--- config.mk ---
export PLATFORM = asap7
export DESIGN_NAME = snoop_bus_arbiter
export DESIGN_NICKNAME = d
export VERILOG_FILES = /design/src/rtl/snoop_pkg.sv /design/src/rtl/snoop_rr_picker.sv /design/src/rtl/snoop_bus_arbiter.sv
export SDC_FILE = /design/constraint.sdc
export NUM_CORES = 1
export LEC_CHECK = 0
export BUFFER_PORTS_ARGS = -buffer_cell BUFx3_ASAP7_75t_R
export CAP_MARGIN = 10
export CORE_MARGIN = 1
export CORE_UTILIZATION = 50
export CORNER = BC
export DETAILED_ROUTE_END_ITERATION = 7
export GPL_TIMING_DRIVEN = 0
export PLACE_DENSITY = 0.88
export SLEW_MARGIN = 20
export SYNTH_ARGS = -nofsm -noshare
export SYNTH_HDL_FRONTEND = slang
export SYNTH_SLANG_ARGS = --single-unit
--- constraint.sdc ---
# times in ps, capacitances in fF
create_clock -name clk -period 250 [get_ports clk]
set_clock_uncertainty 20 [all_clocks]
set_input_delay 0 -clock clk [delete_from_list [all_inputs] [get_ports clk]]
set_output_delay 0 -clock clk [all_outputs]
set_load 2 [all_outputs]
--- src/rtl/snoop_pkg.sv ---
// snoop_pkg
//   Shared definitions for the snooping-bus coherence slice: bus op codes,
//   snoop message codes and the arbiter state encoding. The per-cache
//   Invalid/Exclusive/Shared controllers import the same package.
//   No ports (package). Feature macro used elsewhere: FIXED_PRIO_EN.
package snoop_pkg;

  typedef enum logic [1:0] {
    OP_RM  = 2'b00,  // read miss
    OP_INV = 2'b01,  // invalidate other copies
    OP_WM  = 2'b10,  // write miss
    OP_RSV = 2'b11   // reserved, never broadcast
  } op_e;

  typedef enum logic [0:0] {
    MSG_EMPTY = 1'b0,
    MSG_WBB   = 1'b1   // Write_Back_Block
  } msg_e;

  typedef enum logic [2:0] {
    ST_IDLE  = 3'd0,
    ST_BCAST = 3'd1,
    ST_SNOOP = 3'd2,
    ST_WBACK = 3'd3,
    ST_DONE  = 3'd4
  } arb_state_e;

  // Index of the lowest set bit of an up-to-8-bit vector (0 when empty).
  function automatic logic [2:0] lowest_set8(input logic [7:0] v);
    logic [2:0] idx;
    logic       found;
    idx   = 3'd0;
    found = 1'b0;
    for (int i = 0; i < 8; i++) begin
      if (!found && v[i]) begin
        idx   = 3'(i);
        found = 1'b1;
      end else begin
        found = found;
      end
    end
    return idx;
  endfunction

endpackage

--- src/rtl/snoop_rr_picker.sv ---
// snoop_rr_picker
//   Combinational winner selection among requesting caches.
//   Default build: round-robin, search starts at i_ptr and wraps.
//   FIXED_PRIO_EN defined: lowest index always wins and i_ptr is absent.
// Ports
//   i_req  in   NUM_CACHES  request vector
//   i_ptr  in   IW          round-robin start index (default build only)
//   o_gnt  out  NUM_CACHES  one-hot winner (all zero when no request)
module snoop_rr_picker
  import snoop_pkg::*;
#(
  parameter int NUM_CACHES = 4,
  parameter int IW         = 2
) (
  input  logic [NUM_CACHES-1:0] i_req,
`ifndef FIXED_PRIO_EN
  input  logic [IW-1:0]         i_ptr,
`endif
  output logic [NUM_CACHES-1:0] o_gnt
);

`ifdef FIXED_PRIO_EN
  // x & -x isolates the lowest set bit.
  assign o_gnt = i_req & (~i_req + NUM_CACHES'(1));
`else
  logic [NUM_CACHES-1:0] w_mask;
  logic [NUM_CACHES-1:0] w_hi;
  logic [NUM_CACHES-1:0] w_sel;

  // Requests at or above the pointer take precedence; if none, wrap to the
  // full vector. The lowest set bit of the chosen set is the winner.
  assign w_mask = ~((NUM_CACHES'(1) << i_ptr) - NUM_CACHES'(1));
  assign w_hi   = i_req & w_mask;
  assign w_sel  = (|w_hi) ? w_hi : i_req;
  assign o_gnt  = w_sel & (~w_sel + NUM_CACHES'(1));
`endif

endmodule

--- src/rtl/snoop_bus_arbiter.sv ---
// snoop_bus_arbiter
//   Owns the shared snooping bus. Grants one cache at a time, broadcasts its
//   op/address to the other caches, waits SNOOP_LAT cycles for snoop answers,
//   holds the bus through a snooper writeback until memory accepts it, then
//   pulses done to the owner. All outputs are registered.
//   Macro FIXED_PRIO_EN: fixed lowest-index priority instead of round-robin.
// Ports
//   clk, rst_n          clock, synchronous active-low reset
//   req/op_in/addr_in   per-cache request, op (2b each), block address (AW each)
//   snoop_wb            snooper i holds the block Exclusive and must write back
//   wb_done             memory accepted the writeback (pulse)
//   grant/done          one-hot owner / one-cycle completion pulse
//   bus_valid           one-cycle broadcast strobe
//   bus_op/addr/src     broadcast op, address and owner index
//   wb_src              index of the snooper doing the writeback
//   busy                arbiter not idle
module snoop_bus_arbiter
  import snoop_pkg::*;
#(
  parameter int NUM_CACHES = 4,
  parameter int AW         = 8,
  parameter int SNOOP_LAT  = 2
) (
  input  logic                          clk,
  input  logic                          rst_n,
  input  logic [NUM_CACHES-1:0]         req,
  input  logic [2*NUM_CACHES-1:0]       op_in,
  input  logic [AW*NUM_CACHES-1:0]      addr_in,
  input  logic [NUM_CACHES-1:0]         snoop_wb,
  input  logic                          wb_done,
  output logic [NUM_CACHES-1:0]         grant,
  output logic [NUM_CACHES-1:0]         done,
  output logic                          bus_valid,
  output logic [1:0]                    bus_op,
  output logic [AW-1:0]                 bus_addr,
  output logic [$clog2(NUM_CACHES)-1:0] bus_src,
  output logic [$clog2(NUM_CACHES)-1:0] wb_src,
  output logic                          busy
);

  localparam int IW = $clog2(NUM_CACHES);
  localparam int CW = $clog2(SNOOP_LAT + 1);

  arb_state_e            r_state, w_next_state;
  logic [CW-1:0]         r_cnt, w_cnt_d;
  logic [NUM_CACHES-1:0] r_grant, w_grant_d;
  logic [NUM_CACHES-1:0] r_done, w_done_d;
  logic                  r_bus_valid, w_bus_valid_d;
  op_e                   r_bus_op, w_bus_op_d;
  logic [AW-1:0]         r_bus_addr, w_bus_addr_d;
  logic [IW-1:0]         r_bus_src, w_bus_src_d;
  logic [IW-1:0]         r_wb_src, w_wb_src_d;
  logic                  r_busy, w_busy_d;

  logic [NUM_CACHES-1:0] w_win;
  logic [1:0]            w_win_op;
  logic [AW-1:0]         w_win_addr;
  logic [NUM_CACHES-1:0] w_snoop_hit;
  logic                  w_wb_needed;
  logic                  w_snoop_last;

`ifndef FIXED_PRIO_EN
  logic [IW-1:0]         r_rr_ptr, w_rr_ptr_d;
`endif

  snoop_rr_picker #(.NUM_CACHES(NUM_CACHES), .IW(IW)) u_picker (
    .i_req (req),
`ifndef FIXED_PRIO_EN
    .i_ptr (r_rr_ptr),
`endif
    .o_gnt (w_win)
  );

  // One-hot mux of the winner's op and address.
  always_comb begin
    w_win_op   = 2'b00;
    w_win_addr = '0;
    for (int i = 0; i < NUM_CACHES; i++) begin
      w_win_op   = w_win_op   | (op_in[2*i +: 2]    & {2{w_win[i]}});
      w_win_addr = w_win_addr | (addr_in[AW*i +: AW] & {AW{w_win[i]}});
    end
  end

  // The owner never snoops its own request; Invalidate never needs a writeback.
  assign w_snoop_hit  = snoop_wb & ~r_grant;
  assign w_wb_needed  = (|w_snoop_hit) && ((r_bus_op == OP_RM) || (r_bus_op == OP_WM));
  assign w_snoop_last = (r_cnt == CW'(1));

  // State register, counter and output registers.
  always_ff @(posedge clk) begin
    if (!rst_n) begin
      r_state     <= ST_IDLE;
      r_cnt       <= '0;
      r_grant     <= '0;
      r_done      <= '0;
      r_bus_valid <= 1'b0;
      r_bus_op    <= OP_RM;
      r_bus_addr  <= '0;
      r_bus_src   <= '0;
      r_wb_src    <= '0;
      r_busy      <= 1'b0;
`ifndef FIXED_PRIO_EN
      r_rr_ptr    <= '0;
`endif
    end else begin
      r_state     <= w_next_state;
      r_cnt       <= w_cnt_d;
      r_grant     <= w_grant_d;
      r_done      <= w_done_d;
      r_bus_valid <= w_bus_valid_d;
      r_bus_op    <= w_bus_op_d;
      r_bus_addr  <= w_bus_addr_d;
      r_bus_src   <= w_bus_src_d;
      r_wb_src    <= w_wb_src_d;
      r_busy      <= w_busy_d;
`ifndef FIXED_PRIO_EN
      r_rr_ptr    <= w_rr_ptr_d;
`endif
    end
  end

  // Next-state logic.
  always_comb begin
    w_next_state = r_state;
    case (r_state)
      ST_IDLE: begin
        if (|req) w_next_state = ST_BCAST;
        else      w_next_state = ST_IDLE;
      end
      ST_BCAST: begin
        // Reserved op skips the broadcast and the snoop window entirely.
        if (r_bus_op == OP_RSV) w_next_state = ST_DONE;
        else                    w_next_state = ST_SNOOP;
      end
      ST_SNOOP: begin
        if (w_snoop_last && w_wb_needed) w_next_state = ST_WBACK;
        else if (w_snoop_last)           w_next_state = ST_DONE;
        else                             w_next_state = ST_SNOOP;
      end
      ST_WBACK: begin
        if (wb_done) w_next_state = ST_DONE;
        else         w_next_state = ST_WBACK;
      end
      ST_DONE:  w_next_state = ST_IDLE;
      default:  w_next_state = ST_IDLE;
    endcase
  end

  // Next values of the registered outputs and datapath.
  always_comb begin
    w_grant_d     = r_grant;
    w_done_d      = '0;
    w_bus_valid_d = 1'b0;
    w_bus_op_d    = r_bus_op;
    w_bus_addr_d  = r_bus_addr;
    w_bus_src_d   = r_bus_src;
    w_wb_src_d    = r_wb_src;
    w_busy_d      = (w_next_state != ST_IDLE);
    w_cnt_d       = r_cnt;
`ifndef FIXED_PRIO_EN
    w_rr_ptr_d    = r_rr_ptr;
`endif
    case (r_state)
      ST_IDLE: begin
        if (|req) begin
          w_grant_d    = w_win;
          w_bus_op_d   = op_e'(w_win_op);
          w_bus_addr_d = w_win_addr;
          w_bus_src_d  = IW'(lowest_set8(8'(w_win)));
        end else begin
          w_grant_d    = '0;
        end
      end
      ST_BCAST: begin
        w_bus_valid_d = (r_bus_op != OP_RSV);
        w_cnt_d       = CW'(SNOOP_LAT);
      end
      ST_SNOOP: begin
        w_cnt_d = r_cnt - CW'(1);
        if (w_snoop_last && w_wb_needed) w_wb_src_d = IW'(lowest_set8(8'(w_snoop_hit)));
        else                             w_wb_src_d = r_wb_src;
      end
      ST_WBACK: w_cnt_d = r_cnt;
      ST_DONE: begin
        w_done_d  = r_grant;
        w_grant_d = '0;
`ifndef FIXED_PRIO_EN
        if (r_bus_src == IW'(NUM_CACHES - 1)) w_rr_ptr_d = '0;
        else                                  w_rr_ptr_d = r_bus_src + IW'(1);
`endif
      end
      default: begin
        w_grant_d = '0;
        w_cnt_d   = '0;
      end
    endcase
  end

  assign grant     = r_grant;
  assign done      = r_done;
  assign bus_valid = r_bus_valid;
  assign bus_op    = r_bus_op;
  assign bus_addr  = r_bus_addr;
  assign bus_src   = r_bus_src;
  assign wb_src    = r_wb_src;
  assign busy      = r_busy;

endmodule

==> run_results.csv, run 1 <==
group,metric,value,unit
run_status,status,"finished clean",
clock_network,clkLatencyLatePin,38,ps
placement,io_buffers,72,
placement,gp_congestion,0.5233,
clock_network,cts_tree,"built",
floorplan,rows,26,
final_layout,finish.utilization,82.37,%
detailed_routing,dr_wl_m3,425,µm
logic_synthesis,synth_warnings,1,
detailed_routing,wire_per_inst,1.881,µm
grt,grt_pass1_wl,1.329,mm
final_layout,layout_commonest_cell,"BUFx2",
logic_synthesis,syn_inst,209,
final_layout,final_cell_mix,"BUFx2 (107), BUFx3 (76), INVx1 (36)",
detailed_routing,num_vias,2776,
setup_path,crit_required,260,ps
timing,fin_crit_sh,93.18,%
setup_path,critPathKind,"reg2reg",
power,total_leakage_power,26.12,nW
timing,tns,0,ps
timing,fmax,4.293,GHz
clock_network,clockRootBuffer,"BUFx2",
logic_synthesis,ys_seq_area_share,35.13,%
power,total_power,0.8101,mW
clock_network,numCtsBuffers,5,
clock_network,cts_resized,0,
logic_synthesis,syn-cell-area,25.73,µm²
floorplan,initial_core_util,51.43,%
detailed_routing,drc,0,
timing,hold_violations,0,
timing,rsz0062_at_grt,"false",
grt,track_usage,12.50,%
setup_path,reg2reg_setup_slack,17,ps
power,peakVddDrop,4.526,mV
grt,grt_max_degree,11,
placement,dp_hpwl,461.3,µm
final_layout,syn2layout_area_growth,60.17,%
floorplan,ioPinCount,75,
setup_path,worstPathArrival,243,ps
setup_path,critical_path_peak_fanout,10,
detailed_routing,drtIter0Drc,30,
setup_path,setup.worst_path.end,"bus_addr[1]",
floorplan,coreArea,50.04,µm²
floorplan,die_area,84.16,µm²
logic_synthesis,syn_nets,260,
clock_network,clk_pin_slew,22,ps
final_layout,antenna_cells,0,
detailed_routing,first_pass_iters,4,
power,power_density,19650,nW/µm²
setup_path,r2r_end,"bus_addr[1]",
detailed_routing,ant_nets,0,
grt,first_global_vias,2810,
setup_path,ff2ff_path_depth,10,
setup_path,reg2reg_from,"r_rr_ptr[0]",
timing,drv_slew,0,
logic_synthesis,synth_ff_type,"DFFHQNx1",
clock_network,cts_setup_buffers,0,
final_layout,fin_nets,435,
setup_path,startpoint_type,"flop",
detailed_routing,drt_wl_total,822,µm
run,maxCapViolCount,0,
logic_synthesis,ys_ff_latch,31,
timing,period_minus_slack,232.9,ps
detailed_routing,vias_per_cell,6.352,
logic_synthesis,synth_area_per_cell,0.1231,µm²
clock_network,max-clock-path-buffers,2,
detailed_routing,wl_m4,95,µm
logic_synthesis,ys_types,31,
timing,setup_viol,0,
timing,slew_headroom,85.57,%
setup_path,cp-end-kind,"flop",
clock_network,cts_hold_buffers,96,
clock_network,h-tree-depth,2,
final_layout,drive_above_1_share,66.49,%
min_path,min_path_type,"in2reg",
floorplan,die_w,9.174,µm
detailed_routing,wl_m2,255,µm
logic_synthesis,synthArstFlopShare,0,%
final_layout,fill_cells,208,
timing,worst_pin_slew,46.16,ps
grt,grt_overflow,0,
setup_path,critPathLaunch,"r_rr_ptr[0]",
floorplan,die_h,9.174,µm
clock_network,clock-sinks,31,
detailed_routing,dr.max_layer_used,"M5",
[flip-flops by register name, indices dropped and copies added (netlist names)]
| name | count |
|---|---|
| bus_addr | 8 |
| done | 4 |
| grant | 4 |
| r_state | 3 |
| bus_op | 2 |
| bus_src | 2 |
| r_cnt | 2 |
| r_rr_ptr | 2 |
| wb_src | 2 |
| bus_valid | 1 |
| busy | 1 |
[how the worst min path moves through the flow]
stage,end,startpoint,slack (ps),depth (start not counted)
after global routing,r_rr_ptr[0],rst_n,4,4
final,done[0],rst_n,4,6
after CTS,done[0],rst_n,0.7,6
after floorplan,bus_addr[2],rst_n,-9,2
after global placement,bus_addr[4],rst_n,8,3
after detailed placement,bus_addr[4],rst_n,7,3
[routing by layer]
layer  vias up  track usage, %
M2        1430           22.53
M4          33           5.029
M1        1075               -
M6           0               0
M5           0           5.556
M3         238           27.26
M7           -               0
[synthesized netlist by cell type, drive strengths merged, types with 4 or more instances]
cell type	number	share of area (%)
AND2	10	3.6
AND3	5	1.8
AO21	16	5.4
AO222	10	6.8
AO32	4	1.8
BUF	16	6.6
DFFHQN	31	35
INV	38	6.7
NAND2	9	3.1
NOR2	7	2.4
OA21	29	12
OA211	9	4.1
OAI21	5	2.3
OR3	6	2.0
[final cells by class]
class                           count  area [µm²]  share of cell area, %
Clock buffer                        8      0.6707                  1.627
Timing Repair Buffer              168       13.30                  32.26
Multi-Input combinational cell    124       13.25                  32.15
Tap cell                           52       1.516                  3.679
Inverter                           38       1.735                  4.209
Buffer                             16       1.706                  4.139
Sequential cell                    31       9.040                  21.93
[worst max-delay path, stage by stage (launching register included)]
cell and delay (ps):
DFFHQNx1 41, BUFx6f 18, AND2x4 15, OAI21x1 11, AND3x2 26, BUFx6f 16, AO222x2 21, BUFx2 13
OA21x2 16, BUFx2 13, BUFx2 12
[cell families after synthesis]
family,after synthesis,synth area share (%)
flip-flops,31,35.13
AO/OA/AOI/OAI,79,35.01
XOR/XNOR,2,1.246
buffers and inverters,54,13.37
AND/OR/NAND/NOR,43,15.24
[stage by stage]
step	area (µm²)	std cells	hold WS [ps]	worst slack, ps
floorplan	25.73	209	-9.405	66.30
global placement	33.55	333	7.530	60.06
detailed placement	33.55	333	7.371	57.74
CTS	41.22	437	0.7003	24.92
global route	41.22	437	3.538	13.05
finish	41.22	437	3.826	17.05
[where the power goes]
part	total (mW)	switching (mW)	internal (mW)
clock	0.117	0.0659	0.0511
combinational	0.423	0.172	0.250
sequential	0.270	0.0264	0.244
(Power assumes the default switching activity.)
==> run 2: changes to the inputs <==
--- a/config.mk
+++ b/config.mk
@@ -8,12 +8,14 @@
 export BUFFER_PORTS_ARGS = -buffer_cell BUFx3_ASAP7_75t_R
 export CAP_MARGIN = 10
 export CORE_MARGIN = 1
-export CORE_UTILIZATION = 50
+export CORE_UTILIZATION = 40
 export CORNER = BC
 export DETAILED_ROUTE_END_ITERATION = 7
 export GPL_TIMING_DRIVEN = 0
-export PLACE_DENSITY = 0.88
+export PLACE_DENSITY = 0.74
 export SLEW_MARGIN = 20
 export SYNTH_ARGS = -nofsm -noshare
 export SYNTH_HDL_FRONTEND = slang
+export SYNTH_HIERARCHICAL = 1
+export SYNTH_MINIMUM_KEEP_SIZE = 0
 export SYNTH_SLANG_ARGS = --single-unit
==> run_results.csv, run 2 <==
group,metric,value,unit
clock_network,clkLatencyLatePin,38,ps
grt,grt_pass1_wl,1.060,mm
detailed_routing,first_pass_iters,4,
power,power_density,23410,nW/µm²
power,p_sw,0.2885,mW
logic_synthesis,synth_warnings,33,
power,total_leakage_power,24.83,nW
setup_path,reg2reg_from,"r_rr_ptr[1]",
placement,dp_hpwl,489.5,µm
timing,slew_headroom,86.53,%
setup_path,cp-end-kind,"flop",
setup_path,worstPathArrival,260,ps
timing,setup_viol,0,
grt,grt_overflow,0,
final_layout,drive_above_1_share,57.65,%
timing,drv_slew,0,
power,switching_share,31.85,%
logic_synthesis,synthArstFlopShare,0,%
placement,place_ws,16.95,ps
timing,fin_crit_sh,97.52,%
floorplan,die_w,10.06,µm
logic_synthesis,synth_ff_type,"DFFHQNx1",
logic_synthesis,syn_inst,211,
setup_path,critPathKind,"reg2reg",
timing,period_minus_slack,243.8,ps
final_layout,finish.utilization,61.84,%
logic_synthesis,syn-cell-area,25.98,µm²
logic_synthesis,synth_area_per_cell,0.1231,µm²
clock_network,clockRootBuffer,"BUFx2",
detailed_routing,dr_wl_m3,328,µm
detailed_routing,wl_m4,50,µm
min_path,min_from,"addr_in[14]",
final_layout,antenna_cells,0,
power,clkPwrFrac,20.1,%
logic_synthesis,synth.largest_area_cell,"DFFHQNx1",
detailed_routing,drt_wl_total,665,µm
logic_synthesis,ys_types,30,
logic_synthesis,yosys-top-cells-area,"DFFHQNx1 (35%), AO22x1 (12%), OA211x2 (8.5%), INVx1 (6.6%), AND2x2 (4.0%)",
setup_path,critical_path_peak_fanout,10,
timing,fmax,4.102,GHz
setup_path,crit_required,267,ps
power,combPwrFrac,47.0,%
clock_network,cts_tree,"built",
min_path,min_path_type,"in2reg",
final_layout,final_cell_mix,"BUFx3 (77), BUFx2 (60), INVx1 (39)",
placement,gp_congestion,0.5289,
logic_synthesis,yosys-top-cells-count,"INVx1 (39), DFFHQNx1 (31), AO22x1 (23)",
run_status,status,"finished clean",
logic_synthesis,ys_seq_area_share,34.79,%
clock_network,numCtsBuffers,5,
setup_path,r2r_end,"bus_op[1]",
setup_path,startpoint_type,"flop",
floorplan,initial_core_util,41.52,%
logic_synthesis,synth_most_common_cell,"INVx1",
floorplan,ioPinCount,75,
logic_synthesis,syn_nets,262,
detailed_routing,ant_nets,0,
logic_synthesis,synth_top_cell_area_share,34.79,%
run,maxCapViolCount,0,
grt,first_global_vias,2434,
final_layout,layout_commonest_cell,"BUFx3",
final_layout,fin_nets,390,
clock_network,h-tree-depth,2,
power,p_seq_share,32.8,%
floorplan,die_h,10.06,µm
setup_path,reg2reg_setup_slack,6,ps
placement,io_buffers,73,
timing,rsz0062_at_grt,"false",
detailed_routing,drc,0,
detailed_routing,dr.max_layer_used,"M5",
logic_synthesis,ys_ff_latch,31,
floorplan,die_area,101.2,µm²
detailed_routing,vias_per_cell,6.307,
setup_path,setup.worst_path.end,"bus_op[1]",
clock_network,clk_pin_slew,24,ps
floorplan,rows,29,
grt,track_usage,8.284,%
detailed_routing,num_vias,2510,
power,peakVddDrop,7.473,mV
final_layout,largest_register_ffs,8,
detailed_routing,wl_m2,236,µm
setup_path,ff2ff_path_depth,10,
timing,hold_violations,0,
final_layout,layoutNonFillerInstCount,398,
timing,finalWorstSetupSlack,6.207,ps
power,intPower,0.6172,mW
clock_network,max-clock-path-buffers,2,
clock_network,clock-sinks,31,
setup_path,critPathLaunch,"r_rr_ptr[1]",
timing,tns,0,ps
grt,grt_max_degree,11,
timing,worst_pin_slew,43.09,ps
placement,place_inst,342,
detailed_routing,drtIter0Drc,28,
detailed_routing,wire_per_inst,1.671,µm
final_layout,syn2layout_area_growth,48.93,%
floorplan,coreArea,62.58,µm²
==> run 2: cell count changes after synthesis, moves of 5 or more <==
cell / change
AO22x1: +20
OA21x2: -24
OR3x1: +6
AO222x2: -10
AO21x1: -5
OA211x2: +10
AND4x2: +5
==> run 2: worst min-delay path by stage <==
stage | depth (start not counted) | end | slack [ps]
after detailed placement | 2 | r_rr_ptr[1] | 17
final | 5 | bus_addr[6] | 2
after global routing | 5 | bus_src[1] | 2
after floorplan | 3 | wb_src[0] | 9
after global placement | 2 | r_rr_ptr[0] | 17
after CTS | 5 | bus_src[1] | 0.7
==> run 2: power by group through the flow <==
| stage | Sequential, mW | Clock, mW | Combinational [mW] |
|---|---|---|---|
| after CTS | 0.297 | 0.182 | 0.424 |
| after global routing | 0.300 | 0.188 | 0.443 |
| final | 0.297 | 0.182 | 0.426 |
| after floorplan | 0.302 | 0 | 0.292 |
| after global placement | 0.306 | 0 | 0.393 |
| after detailed placement | 0.306 | 0 | 0.395 |
==> run 2: logic make-up (layout without fill, tap and decap cells) <==
kind of cell	Yosys count	in the layout	synth area share (%)
XOR/XNOR	1	1	0.6173
AND/OR/NAND/NOR	51	51	19.19
AO/OA/AOI/OAI	73	73	33.16
buffers and inverters	55	184	12.23
flip-flops	31	31	34.79
==> run 2: worst max-delay path, cell delays in order, from the launching register on <==
cell and delay (ps):
DFFHQNx1 42, INVx1 9, BUFx4f 18, INVx2 10, OAI21x1 8, AO32x1 27, BUFx2 24, AO22x1 23
OR3x1 20, BUFx2 13, OA211x2 24
==> run 2: repair_timing <==
action                                  4_1_cts  5_1_grt
setup buffers                                 0        1
hold buffers                                 48        0
endpoints found under the hold margin        31        0
resized for setup                             0        1
endpoints found under the setup margin        0        3
==> run 2: final cells by class <==
cell class	instances	area [µm²]
Inverter	41	1.866
Clock buffer	8	1.108
Sequential cell	31	9.040
Buffer	13	1.254
Multi-Input combinational cell	125	13.76
Tap cell	58	1.691
Fill cell	347	23.88
Timing Repair Buffer	122	9.973
==> run 2: routing by layer <==
layer	vias up	track usage [%]
M1	997	-
M2	1285	16.09
M3	166	17.72
M4	62	2.514
M5	0	3.888
M6	0	0
M7	-	0
==> run 2: through the flow <==
step | hold WS (ps) | power, mW | area (µm²)
detailed placement | 17.22 | 0.7008 | 34.06
CTS | 0.7318 | 0.9035 | 38.67
finish | 2.203 | 0.9057 | 38.70
global route | 1.642 | 0.9307 | 38.70
global placement | 16.91 | 0.6986 | 34.06
floorplan | 9.485 | 0.5947 | 25.98
==> run 3: changes to the inputs <==
--- a/config.mk
+++ b/config.mk
@@ -12,6 +12,7 @@
 export CORNER = BC
 export DETAILED_ROUTE_END_ITERATION = 7
 export GPL_TIMING_DRIVEN = 0
+export MAX_ROUTING_LAYER = M5
 export PLACE_DENSITY = 0.74
 export SLEW_MARGIN = 20
 export SYNTH_ARGS = -nofsm -noshare
==> constraint.sdc (replaced) <==
# times in ps, capacitances in fF
create_clock -name clk -period 230 [get_ports clk]
set_clock_uncertainty 20 [all_clocks]
set_input_delay 0 -clock clk [delete_from_list [all_inputs] [get_ports clk]]
set_output_delay 0 -clock clk [all_outputs]
set_load 2 [all_outputs]
==> run_results.csv, run 3 (synthesis gave the netlist of run 2 again) <==
group,metric,value,unit
run_status,status,"finished clean",
min_path,min_path_type,"in2reg",
final_layout,drive_above_1_share,58.26,%
setup_path,worstPathArrival,239,ps
placement,dp_hpwl,489.5,µm
setup_path,crit_path_top_delay_cell,"DFFHQNx1",
clock_network,clkLatencyLatePin,38,ps
timing,fmax,4.505,GHz
detailed_routing,ant_nets,0,
timing,hold_violations,0,
final_layout,syn2layout_area_growth,50.50,%
setup_path,reg2reg_setup_slack,8,ps
final_layout,fin_nets,395,
clock_network,h-tree-depth,2,
timing,slew_headroom,86.40,%
power,total_leakage_power,25.02,nW
clock_network,cts_tree,"built",
setup_path,crit_required,247,ps
floorplan,die_h,10.06,µm
final_layout,antenna_cells,0,
setup_path,ff2ff_path_depth,9,
setup_path,cp-end-kind,"flop",
final_layout,layout_commonest_cell,"BUFx3",
timing,period_minus_slack,222.0,ps
setup_path,critical_path_peak_fanout,7,
power,combPwrFrac,46.7,%
run,maxCapViolCount,0,
clock_network,clock-sinks,31,
final_layout,layoutNonFillerInstCount,403,
detailed_routing,wire_per_inst,1.682,µm
power,total_power,0.9781,mW
floorplan,ioPinCount,75,
detailed_routing,drtIter0Drc,36,
timing,fin_crit_sh,96.52,%
power,clkPwrFrac,20.2,%
power,peakVddDrop,8.056,mV
power,switching_share,31.90,%
clock_network,numCtsBuffers,5,
final_layout,final_cell_mix,"BUFx3 (80), BUFx2 (62), INVx1 (39)",
detailed_routing,first_pass_iters,4,
grt,grt_overflow,0,
clock_network,clockRootBuffer,"BUFx2",
min_path,min_from,"req[0]",
grt,first_global_vias,2491,
setup_path,startpoint_type,"flop",
timing,worst_pin_slew,43.51,ps
grt,grt_max_degree,11,
placement,place_inst,342,
grt,grt_pass1_wl,1.072,mm
min_path,min_to,"bus_src[1]",
floorplan,die_w,10.06,µm
detailed_routing,drt_wl_total,678,µm
power,power_density,25010,nW/µm²
placement,placed_area,34.06,µm²
detailed_routing,num_vias,2493,
timing,setup_viol,0,
setup_path,critPathMaxStageDelay,42,ps
floorplan,rows,29,
power,p_seq_share,33.0,%
floorplan,die_area,101.2,µm²
timing,rsz0062_at_grt,"false",
final_layout,stdcell_area,39.10,µm²
power,intPower,0.6661,mW
floorplan,initial_core_util,41.52,%
detailed_routing,vias_per_cell,6.186,
placement,gp_congestion,0.5965,
grt,track_usage,10.96,%
timing,tns,0,ps
final_layout,largest_register_ffs,8,
timing,drv_slew,0,
min_path,hold_depth,5,
floorplan,coreArea,62.58,µm²
placement,io_buffers,73,
detailed_routing,drc,0,
setup_path,worstPathCellList,"INVx1, BUFx4f, INVx2, OAI21x1, AO32x1, BUFx3, AO22x1, OR3x1, OA211x2",
setup_path,r2r_end,"bus_addr[1]",
final_layout,fill_cells,343,
setup_path,reg2reg_from,"r_rr_ptr[1]",
clock_network,clk_pin_slew,23,ps
setup_path,critPathKind,"reg2reg",
power,p_sw,0.3121,mW
clock_network,max-clock-path-buffers,2,
-- run 3: per-stage QoR --
stage,hold slack [ps],util [%],setup WS (ps)
3_5_place_dp,17.24,54.43,-3.105
5_1_grt,1.383,62.49,0.9283
2_1_floorplan,9.485,-,8.842
4_1_cts,0.7441,62.28,2.331
6_report,2.171,62.49,8.000
3_3_place_gp,16.92,54.43,-1.660
-- run 3: area by class of cell --
cell class / count / area (µm²) / area share, %
clock buffers: 8 / 1.108 / 2.834
inverters: 41 / 1.866 / 4.773
plain buffers: 14 / 1.356 / 3.468
repair buffers: 126 / 10.28 / 26.29
flip-flops and latches: 31 / 9.040 / 23.12
well taps: 58 / 1.691 / 4.325
multi-input cells: 125 / 13.76 / 35.20
-- run 3: layer usage --
| metal | up-vias | global-route usage (%) | part of all wire [%] | routed length (µm) |
|---|---|---|---|---|
| M2 | 1259 | 16.39 | 35 | 237 |
| M1 | 1007 | - | - | - |
| M5 | 0 | 5.579 | 11 | 72 |
| M4 | 74 | 2.433 | 7.5 | 51 |
| M7 | - | - | 0 | 0 |
| M6 | 0 | - | 0 | 0 |
| M3 | 153 | 16.91 | 46 | 315 |
-- run 3: power groups by stage --
stage | logic (mW) | registers, mW | clock network [mW]
floorplan | 0.318 | 0.329 | 0
global placement | 0.427 | 0.332 | 0
detailed placement | 0.429 | 0.332 | 0
CTS | 0.454 | 0.323 | 0.198
global route | 0.474 | 0.326 | 0.204
finish | 0.457 | 0.323 | 0.198
-- run 3: worst max-delay path: cells and delay by family, from the launching register on --
kind	cells	cell delay [ps]
compound gates	4	81
flops	1	42
simple gates	1	19
buf+inv	4	56
-- run 3: worst max-delay path by stage --
stage | end | from | slack [ps] | cells past startpoint
final | bus_addr[1] | r_rr_ptr[1] | 8 | 9
after global routing | bus_addr[3] | r_rr_ptr[1] | 0.9 | 9
after CTS | bus_addr[1] | r_rr_ptr[1] | 2 | 9
after detailed placement | bus_addr[1] | r_rr_ptr[1] | -3 | 9
after global placement | bus_op[1] | r_rr_ptr[1] | -2 | 9
after floorplan | bus_addr[0] | r_rr_ptr[1] | 9 | 9
-- run 3: timing repair --
item | 4_1_cts | 5_1_grt
resized for setup | 0 | 4
setup endpoints to repair | 2 | 9
cloned | 0 | 1
hold buffers | 51 | 0
endpoints found under the hold margin | 31 | 0
pin swaps | 0 | 1
setup buffers | 1 | 0
